### src/rtl/key_pkg.sv
// Shared types and constants for the keyboard frame receiver.
package key_pkg;

  typedef enum logic [1:0] {
    IDLE   = 2'd0,
    DATA   = 2'd1,
    PARITY = 2'd2,
    STOP   = 2'd3
  } rxState_t;

  localparam int FRAME_DATA_BITS = 8;

endpackage

### src/rtl/key_sync_edge.sv
// Two-flop synchronizer for one raw keyboard line, plus a delayed copy
// used to flag a high-to-low transition of the synchronized level.
module key_sync_edge (
  input  logic sysClk,
  input  logic reset,
  input  logic raw_i,
  output logic level_o,
  output logic fall_o
);

  logic meta_q;
  logic sync_q;
  logic prev_q;

  // Lines idle high, so everything resets to 1 to avoid a false fall.
  always_ff @(posedge sysClk) begin
    if (reset) begin
      meta_q <= 1'b1;
      sync_q <= 1'b1;
      prev_q <= 1'b1;
    end else begin
      meta_q <= raw_i;
      sync_q <= meta_q;
      prev_q <= sync_q;
    end
  end

  assign level_o = sync_q;
  assign fall_o  = prev_q & ~sync_q;

endmodule

### src/rtl/key_frame_rx.sv
// PS/2-style frame receiver: start, 8 data bits LSB first, odd parity, stop.
// Good bytes go to a one-deep valid/ready output register.
module key_frame_rx
  import key_pkg::*;
#(
  parameter int TIMEOUT_CYCLES = 50000
) (
  input  logic       sysClk,
  input  logic       reset,
  input  logic       keyClk,
  input  logic       keyData,
  output logic [7:0] code,
  output logic       codeValid,
  input  logic       codeReady,
  output logic       parityErr,
  output logic       frameErr,
  output logic       overrun,
  output logic       busy
);

  localparam int TO_W = $clog2(TIMEOUT_CYCLES);
  // Fires on the cycle the counter would step to TIMEOUT_CYCLES-1.
  localparam logic [TO_W-1:0] TO_LAST  = TO_W'(TIMEOUT_CYCLES - 2);
  localparam logic [2:0]      LAST_BIT = 3'(FRAME_DATA_BITS - 1);

  logic fall;
  logic data_lvl;
  logic clk_lvl_unused;
  logic data_fall_unused;

  key_sync_edge u_clk_sync (
    .sysClk (sysClk),
    .reset  (reset),
    .raw_i  (keyClk),
    .level_o(clk_lvl_unused),
    .fall_o (fall)
  );

  key_sync_edge u_data_sync (
    .sysClk (sysClk),
    .reset  (reset),
    .raw_i  (keyData),
    .level_o(data_lvl),
    .fall_o (data_fall_unused)
  );

  rxState_t                       state_q, state_d;
  logic [2:0]                     bit_cnt_q, bit_cnt_d;
  logic [FRAME_DATA_BITS-1:0]     sh_q, sh_d;
  logic                           par_q, par_d;
  logic [TO_W-1:0]                to_cnt_q, to_cnt_d;
  logic [FRAME_DATA_BITS-1:0]     code_q, code_d;
  logic                           valid_q, valid_d;
  logic                           perr_q, perr_d;
  logic                           ferr_q, ferr_d;
  logic                           ovr_q, ovr_d;
  logic                           deliver;
  logic                           load;

  always_ff @(posedge sysClk) begin
    if (reset) begin
      state_q   <= IDLE;
      bit_cnt_q <= '0;
      sh_q      <= '0;
      par_q     <= 1'b0;
      to_cnt_q  <= '0;
      code_q    <= '0;
      valid_q   <= 1'b0;
      perr_q    <= 1'b0;
      ferr_q    <= 1'b0;
      ovr_q     <= 1'b0;
    end else begin
      state_q   <= state_d;
      bit_cnt_q <= bit_cnt_d;
      sh_q      <= sh_d;
      par_q     <= par_d;
      to_cnt_q  <= to_cnt_d;
      code_q    <= code_d;
      valid_q   <= valid_d;
      perr_q    <= perr_d;
      ferr_q    <= ferr_d;
      ovr_q     <= ovr_d;
    end
  end

  always_comb begin
    state_d   = state_q;
    bit_cnt_d = bit_cnt_q;
    sh_d      = sh_q;
    par_d     = par_q;
    to_cnt_d  = '0;
    perr_d    = 1'b0;
    ferr_d    = 1'b0;
    deliver   = 1'b0;

    unique case (state_q)
      IDLE: begin
        if (fall) begin
          if (!data_lvl) begin
            state_d   = DATA;
            bit_cnt_d = '0;
          end else begin
            ferr_d = 1'b1;
          end
        end
      end
      DATA: begin
        if (fall) begin
          sh_d = {data_lvl, sh_q[FRAME_DATA_BITS-1:1]};
          if (bit_cnt_q == LAST_BIT) begin
            state_d   = PARITY;
            bit_cnt_d = '0;
          end else begin
            bit_cnt_d = bit_cnt_q + 3'd1;
          end
        end
      end
      PARITY: begin
        if (fall) begin
          par_d   = data_lvl;
          state_d = STOP;
        end
      end
      STOP: begin
        if (fall) begin
          state_d = IDLE;
          if (!data_lvl)               ferr_d  = 1'b1;
          else if (!(^{sh_q, par_q}))  perr_d  = 1'b1;
          else                         deliver = 1'b1;
        end
      end
      default: state_d = IDLE;
    endcase

    // Inter-fall watchdog, only armed while a frame is in progress.
    if (state_q != IDLE && !fall) begin
      if (to_cnt_q == TO_LAST) begin
        ferr_d   = 1'b1;
        state_d  = IDLE;
        to_cnt_d = '0;
      end else begin
        to_cnt_d = to_cnt_q + 1'b1;
      end
    end
  end

  // A byte may land in the same cycle the consumer drains the old one.
  assign load  = deliver & (~valid_q | codeReady);
  assign ovr_d = deliver & valid_q & ~codeReady;

  always_comb begin
    code_d  = code_q;
    valid_d = valid_q;
    if (load) begin
      code_d  = sh_q;
      valid_d = 1'b1;
    end else if (valid_q && codeReady) begin
      valid_d = 1'b0;
    end
  end

  assign code      = code_q;
  assign codeValid = valid_q;
  assign parityErr = perr_q;
  assign frameErr  = ferr_q;
  assign overrun   = ovr_q;
  assign busy      = (state_q != IDLE);

endmodule

### config.mk
export PLATFORM = asap7
export DESIGN_NAME = key_frame_rx
export DESIGN_NICKNAME = d
export VERILOG_FILES = /design/src/rtl/key_pkg.sv /design/src/rtl/key_sync_edge.sv /design/src/rtl/key_frame_rx.sv
export SDC_FILE = /design/constraint.sdc
export NUM_CORES = 1
export LEC_CHECK = 0
export ABC_AREA = 1
export BUFFER_PORTS_ARGS = -buffer_cell BUFx3_ASAP7_75t_R
export CAP_MARGIN = 20
export CORE_UTILIZATION = 25
export CORNER = TC
export DETAILED_ROUTE_END_ITERATION = 16
export GPL_TIMING_DRIVEN = 0
export PLACE_DENSITY_LB_ADDON = 0.12
export SKIP_LAST_GASP = 1
export SLEW_MARGIN = 20
export SYNTH_ARGS = -nofsm -noshare
export SYNTH_HDL_FRONTEND = slang
export SYNTH_SLANG_ARGS = --single-unit
### constraint.sdc
# times in ps, capacitances in fF
create_clock -name sysClk -period 460 [get_ports sysClk]
set_input_delay 92 -clock sysClk [delete_from_list [all_inputs] [get_ports sysClk]]
set_output_delay 92 -clock sysClk [all_outputs]
set_load 1 [all_outputs]
---- Yosys cells after proc, flatten, opt, wreduce, memory -nomap -nowiden ----
Cells that the tools add are included.
storage, ports and cells
  flip-flop bits (word level) ............. 47
  bits in latches ......................... 0
  memory bits (writable) .................. 0
  ROM bits ................................ 0
  input bits .............................. 5
  output and inout port bits .............. 13
  memories ................................ 0
cells by class
  add/sub/neg operators ................... 2
  $mul .................................... 0
  div/mod/pow operators ................... 0
  $lt $le $gt $ge ......................... 0
  equality and inequality tests ........... 8
  shift-type cells ........................ 0
  multiplexer cells ....................... 28
  bitwise operators ....................... 12
  reductions and logical operators ........ 13
operators with widths
  kind                   number
  $add 16x1->16 const B  1
  $eq 16x16->1 const B   1
  $mux 2                 8
  $mux 1                 13
  $mux 3                 4
  $reduce_xor 9->1       1
  $pmux 2 s4             1
  $not 1->1              7
  $ne 2x2->1 const B     3
  $pmux 3 s2             1
  $reduce_bool 2->1      3
  $and 1x1->1            4
  $eq 2x2->1 const B     2
  $reduce_and 2->1       2
  $reduce_and 4->1       1
  $reduce_or 4->1        1
  $add 3x1->3 const B    1
  $eq 3x3->1 const B     1
  $reduce_or 3->1        1
  $eq 2x1->1 const B     1
  $logic_and 1x1->1      2
  $logic_not 2->1        1
  $pmux 1 s2             1
  $logic_not 1->1        1
  $or 1x1->1             1

---- Depth between registers and ports, before layout ----
Gate-level depths: netlist of run 1.
  depth in word-level cells ............... 7
  depth in mapped cells ................... 9

---- Modules after synthesis ----
Synthesis of run 1 repeated with hierarchy kept, for this count alone.
second synthesis, totals
  cell total of the unflattened synthesis .. 286
  area, all modules ....................... 35.940 um^2
modules (own cells, without submodules)
  module         times used  cells each  area each (um^2)  seq. area each (um^2)
  key_frame_rx   1           266         32.849            12.247
  key_sync_edge  2           10          1.545             0.875

---- Worst setup path before layout of run 1 ----
No wires, ideal clock.
  path kind ............................... flip-flop to flip-flop
  start ................................... register sh_q[1]
  end ..................................... register code_q[7], in the netlist code[7]
  arrival ................................. 237.4 ps
  data required time ...................... 438.4 ps
  slack ................................... 200.9 ps
  cell stages (with the launch flop) ...... 9
  buffers on the path ..................... 0
  path through ............................ DFFHQNx1 > XOR2x2 > NAND2x2 > AOI21x1 > INVx1 > AOI21x1 > OAI21x1 > OAI21x1 > AOI21x1
between the ends
  cells in the longest elaborated chain, start to end .. 6
RTL lines
  item                      RTL line             text
  start: declaration        key_frame_rx.sv:49   logic [FRAME_DATA_BITS-1:0] sh_q, sh_d;
  start signal: assignment  key_frame_rx.sv:64   sh_q <= '0;
  start signal: assignment  key_frame_rx.sv:75   sh_q <= sh_d;
  $reduce_xor 9->1          key_frame_rx.sv:128  else if (!(^{sh_q, par_q})) perr_d = 1'b1;
  $mux 1                    key_frame_rx.sv:128
  $mux 1                    key_frame_rx.sv:127  if (!data_lvl) ferr_d = 1'b1;
  $mux 1                    key_frame_rx.sv:125  if (fall) begin
  $mux 1                    key_frame_rx.sv:96   unique case (state_q)
  $and 1x1->1               key_frame_rx.sv:148  assign load = deliver & (~valid_q | codeReady);
  end signal: assignment    key_frame_rx.sv:78   code_q <= code_d;
  end: declaration          key_frame_rx.sv:52   logic [FRAME_DATA_BITS-1:0] code_q, code_d;
No other way between the ends.
A chain may end at the register's enable or synchronous reset.

---- Final worst setup path of run 1 ----
  start ................................... register sh_q[1]
  end ..................................... register code_q[4], in the netlist code[4]
Same word-level chain as after synthesis.

==> results.tsv, run 1 <==
metric	value	unit
status	completed	
sequential share of the synthesized area	38.8	%
commonest cells in the netlist	54 x INVx1, 47 x DFFHQNx1, 28 x NAND2x1	
Die W	13.9	um
crit-path cells	XOR2x2 -> NAND2x2 -> AOI21x1 -> INVx1 -> AOI21x1 -> OAI21x1 -> OAI21x1 -> AOI21x1	
core box area	137	um2
total gr overflow	0	
RSZ-0062 raised after global routing	no	
number of global-route vias before repair	2088	
Most common cell on crit path	AOI21x1	
Syn. warnings	1	
worst relative slew slack	70.5	%
GP Congestion	0.505	
maximum clock rate	3.58	GHz
FFs w/ async S/R, synth	0	%
Yosys top cell area share	38.8	%
# Max-Cap Violations	0	
fin cells	387	
H-tree levels	2	
post-route ant nets	0	
Die Ht	13.9	um
Lkg Pwr	37.9	nW
First DRT Iteration DRCs	27	
post-route DRC violation count	0	
worst skew pair latency	59	ps
top post-synthesis cells by area	DFFHQNx1 39%, NAND2x1 6.9%, INVx1 6.7%	
first-pass iteration count of the detailed router	3	
Cell Area, Synth	35.3	um2
period utilization	60.7	%
nets@finish	305	
clock period minus worst slack	279	ps
CP top delay family	compound AO/OA/AOI/OAI gates	
total global-route track usage	3.95	%
Setup WS pre-CTS	182	ps
final core occ	29.4	%
DP HPWL	438	um
area grow syn2layout	14.5	%
fraction of layout cells with a size suffix above 1	26.6	%
FF+latch count, synth	47	
max-slew violations	0	
I/O Buffers	17	
Final Skew	3.14	ps
CTS buffer count	5	
Synth Flop Type	DFFHQNx1	
setup repair bufs after CTS	0	
ANT cells	0	
Hold WS	45.6	ps
# resized after CTS	0	
I/O pin cnt	18	
Net Count, Synth	281	
Unique masters post-synth	29	
worst vdd rail ir drop	1.26	mV
CTS clk-pin slew, worst paths	28	ps
final hold viol count	0	
row count	43	
full die area	193	um2
Synth Area per Inst	0.128	um2
Crit Path Class	register to register	
# setup viols final	0	
Routed WL per cell	1.45	um
# hold bufs at CTS	0	
Starting Density	25.7	%
CP max FO	8	
CP arrival	325	ps
CTS Buffer Depth	2	
first-pass GRT wire length	960	um
cell taking the most area after synthesis	DFFHQNx1	
Buffers & Inverters on Critical Path	1	
cells after synthesis	276	
CTS root buf	BUFx4	
Critical Path Slowest Stage Cell	DFFHQNx1	
Crit path required time	506	ps
Via density	5.40	
pwr dens	5350	nW/um2
final WL	562	um
Critical Path Start Type	register	
worst slew pin tran	94.3	ps
Crit. End Element	register	
CTS tree	done	
Crit path largest cell delay	72	ps
largest net degree at the start of global routing	15	
dpl cells	379	
count leader, synth	INVx1	
Final WS setup	181	ps
Hold Crit Class	register to register	
setup TNS	0	ps
vias post-DR	2089	
CTS sink count	47	
[power breakdown]
part	total [mW]	switching (mW)	internal [mW]	leakage (nW)
Clock	0.0881	0.0411	0.0470	1.52
Sequential	0.121	0.000623	0.121	10.3
Combinational	0.00663	0.00382	0.00278	26.1
[registers in the layout, summed over array words and instances, names as in the netlist]
register	count
frameErr	1
overrun	1
state_q	2
bit_cnt_q	3
codeValid	1
u_data_sync.level_o	1
sh_q	8
to_cnt_q	16
u_data_sync.meta_q	1
parityErr	1
code	8
par_q	1
u_clk_sync.level_o	1
u_clk_sync.meta_q	1
u_clk_sync.prev_q	1
[layer usage]
layer	up-vias	global-route usage, %	wire length (um)
M1	914	-	-
M2	1129	9.03	267
M3	29	7.35	256
M4	17	1.66	22
M5	0	1.37	15
M6	0	0	0
M7	-	0	0
[cell type report]
type	instances	area [um2]
buffer	8	0.773
fill	657	96.9
multi-input combinational	164	18.3
tap	86	2.51
sequential	47	13.7
clock buffer	8	1.12
inverter	57	2.55
timing repair buffer	17	1.49
[layout by cell type, fill, tap and decap left out, drive strengths merged, types with 6 or more instances in the layout]
cell    count
OAI21      12
NOR2       14
NAND2      33
XOR2       14
NAND3      10
INV        57
BUF        33
OR4         6
DFFHQN     47
AOI21      16
OA211       9
OA21        6
AO21        6
AND3       23
[path summary, 6_finish.rpt]
| kind | startpoint | to | slack, ps | cells after the start |
|---|---|---|---|---|
| min | u_clk_sync.meta_q | u_clk_sync.level_o | 46 | 1 |
| max reg2reg | sh_q[1] | code[4] | 181 | 8 |
| max | sh_q[1] | code[4] | 181 | 8 |
| min reg2reg | u_clk_sync.meta_q | u_clk_sync.level_o | 46 | 1 |
[cell families (layout without fill, tap and decap cells)]
logic type | after synthesis | in the layout | share of synthesized area, %
and+or+nand+nor | 98 | 98 | 28.2
xor gates and xnor gates | 16 | 16 | 7.52
DFF | 47 | 47 | 38.8
buffers and inverters | 65 | 90 | 9.42
AOI/OAI and AO/OA | 50 | 50 | 16.0
[per-stage QoR]
step | power (mW) | cell area [um2]
3_3_place_gp | 0.133 | 39.3
3_5_place_dp | 0.133 | 39.3
2_1_floorplan | 0.132 | 35.3
4_1_cts | 0.219 | 40.4
5_1_grt | 0.223 | 40.4
6_report | 0.216 | 40.4
(Power assumes the default switching activity.)
==> run 2: changes to the inputs <==
==> constraint.sdc (replaced) <==
# times in ps, capacitances in fF
create_clock -name sysClk -period 220 [get_ports sysClk]
set_input_delay 44 -clock sysClk [delete_from_list [all_inputs] [get_ports sysClk]]
set_output_delay 44 -clock sysClk [all_outputs]
set_load 1 [all_outputs]
==> results.tsv, run 2 (same netlist as run 1, synthesis figures left out) <==
metric	value	unit
final hold viol count	0	
clock power share	33.9	%
WHS Endpoint	u_data_sync.meta_q	
CTS sink count	47	
max FFs per register	16	
Via density	5.33	
worst relative slew slack	80.4	%
Routed WL per cell	1.43	um
First DRT Iteration DRCs	45	
fraction of layout cells with a size suffix above 1	42.4	%
# setup viols final	33	
Hold Path Origin	reset	
max-slew violations	0	
RR Startpoint	sh_q[0]	
CTS root buf	BUFx4	
Crit path largest cell delay	77	ps
CTS Buffer Depth	2	
Hold Path Stages	2	
largest net degree at the start of global routing	15	
Reg power frac	61.6	%
status	finished with violations	
CTS tree	done	
worst reg2reg path endpoint	code[4]	
Multi-input gate area	18.9	um2
I/O pin cnt	18	
Worst R2R Path Depth	8	
final instance area	45.3	um2
ANT cells	0	
FF+latch area	13.7	um2
CTS buffer count	5	
setup TNS	-678	ps
maximum clock rate	3.93	GHz
full die area	193	um2
core box area	137	um2
first-pass GRT wire length	1.05	mm
dpl cells	379	
Crit. End Element	register	
reg2reg setup slack	-35	ps
Starting Density	25.7	%
Crit Path Class	register to register	
Critical Path Start Type	register	
Final Skew	4.64	ps
Overall Power	0.411	mW
DP HPWL	438	um
H-tree levels	2	
Area after DPL	39.7	um2
crit-path cells	XOR2x1 -> XOR2x2 -> NOR2x1 -> OAI21x1 -> AOI21x1 -> BUFx6f -> NAND3x1 -> AOI21x1	
Critical Path Slowest Stage Cell	DFFHQNx2	
Hold Crit Class	input pin to register	
failing checks	setup timing	
most frequent cells in the layout	52 x BUFx3, 46 x DFFHQNx1, 43 x INVx1	
Int Pwr	0.314	mW
vias post-DR	2292	
Final WS setup	-34.6	ps
number of global-route vias before repair	2316	
worst vdd rail ir drop	2.68	mV
pwr dens	9080	nW/um2
CP max FO	9	
nets@finish	349	
Most common cell on crit path	AOI21x1	
worst slew pin tran	62.8	ps
GP Congestion	0.498	
Die Ht	13.9	um
fin cells	430	
Lkg Pwr	49.7	nW
Die W	13.9	um
CP top delay family	flip-flops	
I/O Buffers	17	
Switch Pwr	0.0971	mW
Logic pwr share	4.5	%
Biggest register	to_cnt_q	
row count	43	
area grow syn2layout	28.4	%
post-route DRC violation count	0	
RSZ-0062 raised after global routing	yes	
final core occ	33.0	%
clock period minus worst slack	255	ps
Sw Ratio	23.6	%
period utilization	116	%
CP arrival	311	ps
Setup crit start	sh_q[0]	
total global-route track usage	4.29	%
Crit path required time	276	ps
post-route ant nets	0	
worst skew pair latency	59	ps
total gr overflow	0	
Buffers & Inverters on Critical Path	1	
Fill cells	675	
final WL	616	um
CTS clk-pin slew, worst paths	28	ps
commonest non-fill, non-tap cell in the layout	BUFx3	
first-pass iteration count of the detailed router	6	
# Max-Cap Violations	0	
run 2: cell types whose count changed in the layout (fill, tap and decap cells not counted), sizes merged:
cell	before	now
BUF	33	75
INV	57	58
run 2: repair_timing:
action                                 CTS  global route
setup endpoints to repair               40            34
pin swaps                               20            21
endpoints found under the hold margin    0             2
gates resized for setup                 17             5
setup buffers                           33             8
hold buffers                             0             2
gates cloned                             1             0
run 2: layout make-up:
cell class,count,share of cell area [%]
Clock inverter,1,0.257
Tap cell,86,5.53
Sequential cell,47,30.3
Multi-Input combinational cell,164,41.7
Inverter,57,6.02
Buffer,8,2.19
Clock buffer,6,1.38
Timing Repair Buffer,61,12.6
run 2: per-layer routing:
| metal | wire length (um) | up-vias | track usage (%) |
|---|---|---|---|
| M1 | - | 1001 | - |
| M2 | 266 | 1232 | 9.28 |
| M3 | 311 | 44 | 8.50 |
| M4 | 24 | 15 | 1.50 |
| M5 | 13 | 0 | 1.67 |
| M6 | 0 | 0 | 0 |
| M7 | 0 | - | 0 |
run 2: power by group through the flow:
stage	combinational, mW	sequential, mW	clock (mW)
after floorplan	0.0106	0.265	0
after global placement	0.0143	0.265	0
after detailed placement	0.0144	0.265	0
after CTS	0.0171	0.254	0.147
after global routing	0.0195	0.254	0.154
final	0.0183	0.254	0.139
run 2: worst max path at each step:
stage	to	slack, ps	cells after the start
global route	code[6]	-46	8
floorplan	code[7]	-37	8
detailed placement	code[3]	-56	8
CTS	overrun	-37	7
global placement	code[3]	-57	8
finish	code[4]	-35	8
run 2: stage by stage:
stage	worst slack [ps]	hold WS (ps)
4_1_cts	-36.7	0.136
3_3_place_gp	-56.6	46.3
6_report	-34.6	5.28
2_1_floorplan	-37.0	45.7
3_5_place_dp	-55.9	46.0
5_1_grt	-45.7	1.61
==> run 3: changes to the inputs <==
--- a/config.mk
+++ b/config.mk
@@ -13,6 +13,7 @@
 export DETAILED_ROUTE_END_ITERATION = 16
 export GPL_TIMING_DRIVEN = 0
 export PLACE_DENSITY_LB_ADDON = 0.12
+export SETUP_SLACK_MARGIN = 20.0
 export SKIP_LAST_GASP = 1
 export SLEW_MARGIN = 20
 export SYNTH_ARGS = -nofsm -noshare
==> results.tsv, run 3 (same netlist as run 1, synthesis figures left out) <==
metric	value	unit
status	finished with violations	
failing checks	setup timing	
Routed WL per cell	1.47	um
Switch Pwr	0.0977	mW
CTS sink count	47	
worst vdd rail ir drop	2.60	mV
most frequent cells in the layout	52 x BUFx3, 46 x DFFHQNx1, 37 x INVx1	
Hold WS	5.29	ps
CP arrival	305	ps
pwr dens	9200	nW/um2
I/O pin cnt	18	
Critical Path Start Type	register	
fraction of layout cells with a size suffix above 1	43.9	%
FF+latch area	13.7	um2
Die Ht	13.9	um
largest net degree at the start of global routing	15	
Int Pwr	0.318	mW
worst slew pin tran	65.4	ps
Die W	13.9	um
# Max-Cap Violations	0	
# setup viols final	32	
max FFs per register	16	
First DRT Iteration DRCs	26	
Lkg Pwr	49.2	nW
Crit path required time	268	ps
Multi-input gate area	18.9	um2
Overall Power	0.415	mW
post-route ant nets	0	
commonest non-fill, non-tap cell in the layout	BUFx3	
RSZ-0062 raised after global routing	yes	
CTS root buf	BUFx4	
Area after DPL	39.7	um2
final instance area	45.1	um2
nets@finish	348	
Logic pwr share	4.3	%
first-pass GRT wire length	1.05	mm
final WL	632	um
CTS clk-pin slew, worst paths	27	ps
area grow syn2layout	27.9	%
full die area	193	um2
core box area	137	um2
post-route DRC violation count	0	
ANT cells	0	
worst relative slew slack	79.6	%
period utilization	117	%
I/O Buffers	17	
Final Skew	5.59	ps
total gr overflow	0	
first-pass iteration count of the detailed router	2	
DP HPWL	441	um
maximum clock rate	3.89	GHz
Crit Path Class	register to register	
GP Congestion	0.497	
Fill cells	671	
Biggest register	to_cnt_q	
final hold viol count	0	
clock power share	34.7	%
vias post-DR	2295	
worst skew pair latency	61	ps
Via density	5.34	
number of global-route vias before repair	2384	
row count	43	
CP max FO	4	
Reg power frac	61.1	%
CTS Buffer Depth	2	
CTS buffer count	5	
Crit. End Element	register	
Sw Ratio	23.5	%
CTS tree	done	
Starting Density	25.7	%
H-tree levels	2	
max-slew violations	0	
clock period minus worst slack	257	ps
Hold Crit Class	input pin to register	
Final WS setup	-37.1	ps
total global-route track usage	4.27	%
-- run 3: per-layer routing --
metal  vias to the layer above  GRT usage, %  wire [um]
M7                           -             0          0
M6                           0             0          0
M5                           0          1.48         18
M4                          18          1.72         26
M3                          46          8.85        319
M2                        1232          8.74        268
M1                         999             -          -
-- run 3: path summary, 6_finish.rpt --
kind	start	to	slack, ps	cells after the start
hold / removal	reset	u_data_sync.meta_q	5	2
setup reg to reg	sh_q[1]	code[7]	-37	6
hold reg to reg	u_clk_sync.meta_q	u_clk_sync.level_o	46	1
setup / recovery	sh_q[1]	code[7]	-37	6
-- run 3: worst max-delay path, cell delays in order, from the launching register on --
cell and delay (ps):
DFFHQNx1 70, XOR2x2 46, BUFx3 23, XOR2x2 32, XOR2x2 26, OR4x1 36, AOI21x1 12
-- run 3: cell type report --
class	instances	share of cell area, %
clock buffers	7	1.55
well taps	86	5.56
flip-flops and latches	47	30.4
inverters	57	6.23
clock inverters	1	0.226
plain buffers	8	1.94
repair buffers	60	12.3
multi-input cells	164	41.8
-- run 3: power groups by stage --
stage / clock, mW / sequential, mW / combinational [mW]
after floorplan: 0 / 0.265 / 0.0106
after global placement: 0 / 0.265 / 0.0144
after detailed placement: 0 / 0.265 / 0.0144
after CTS: 0.151 / 0.254 / 0.0172
after global routing: 0.157 / 0.254 / 0.0186
final: 0.144 / 0.254 / 0.0177
-- run 3: through the flow --
| step | utilization, % | worst slack [ps] | setup TNS, ps | cells |
|---|---|---|---|---|
| after global placement | 28.9 | -56.5 | -1283 | 379 |
| after global routing | 32.9 | -46.7 | -915 | 430 |
| after CTS | 32.3 | -35.5 | -669 | 422 |
| after detailed placement | 28.9 | -55.0 | -1261 | 379 |
| after floorplan | - | -37.0 | -650 | 276 |
| final | 32.9 | -37.1 | -632 | 430 |
-- run 3: what timing repair did --
item | in CTS | in global routing
hold buffers | 1 | 1
gates cloned | 1 | 1
endpoints found under the hold margin | 1 | 1
resized for setup | 20 | 10
endpoints found under the setup margin | 42 | 48
pin swaps | 16 | 13
setup buffers | 33 | 6
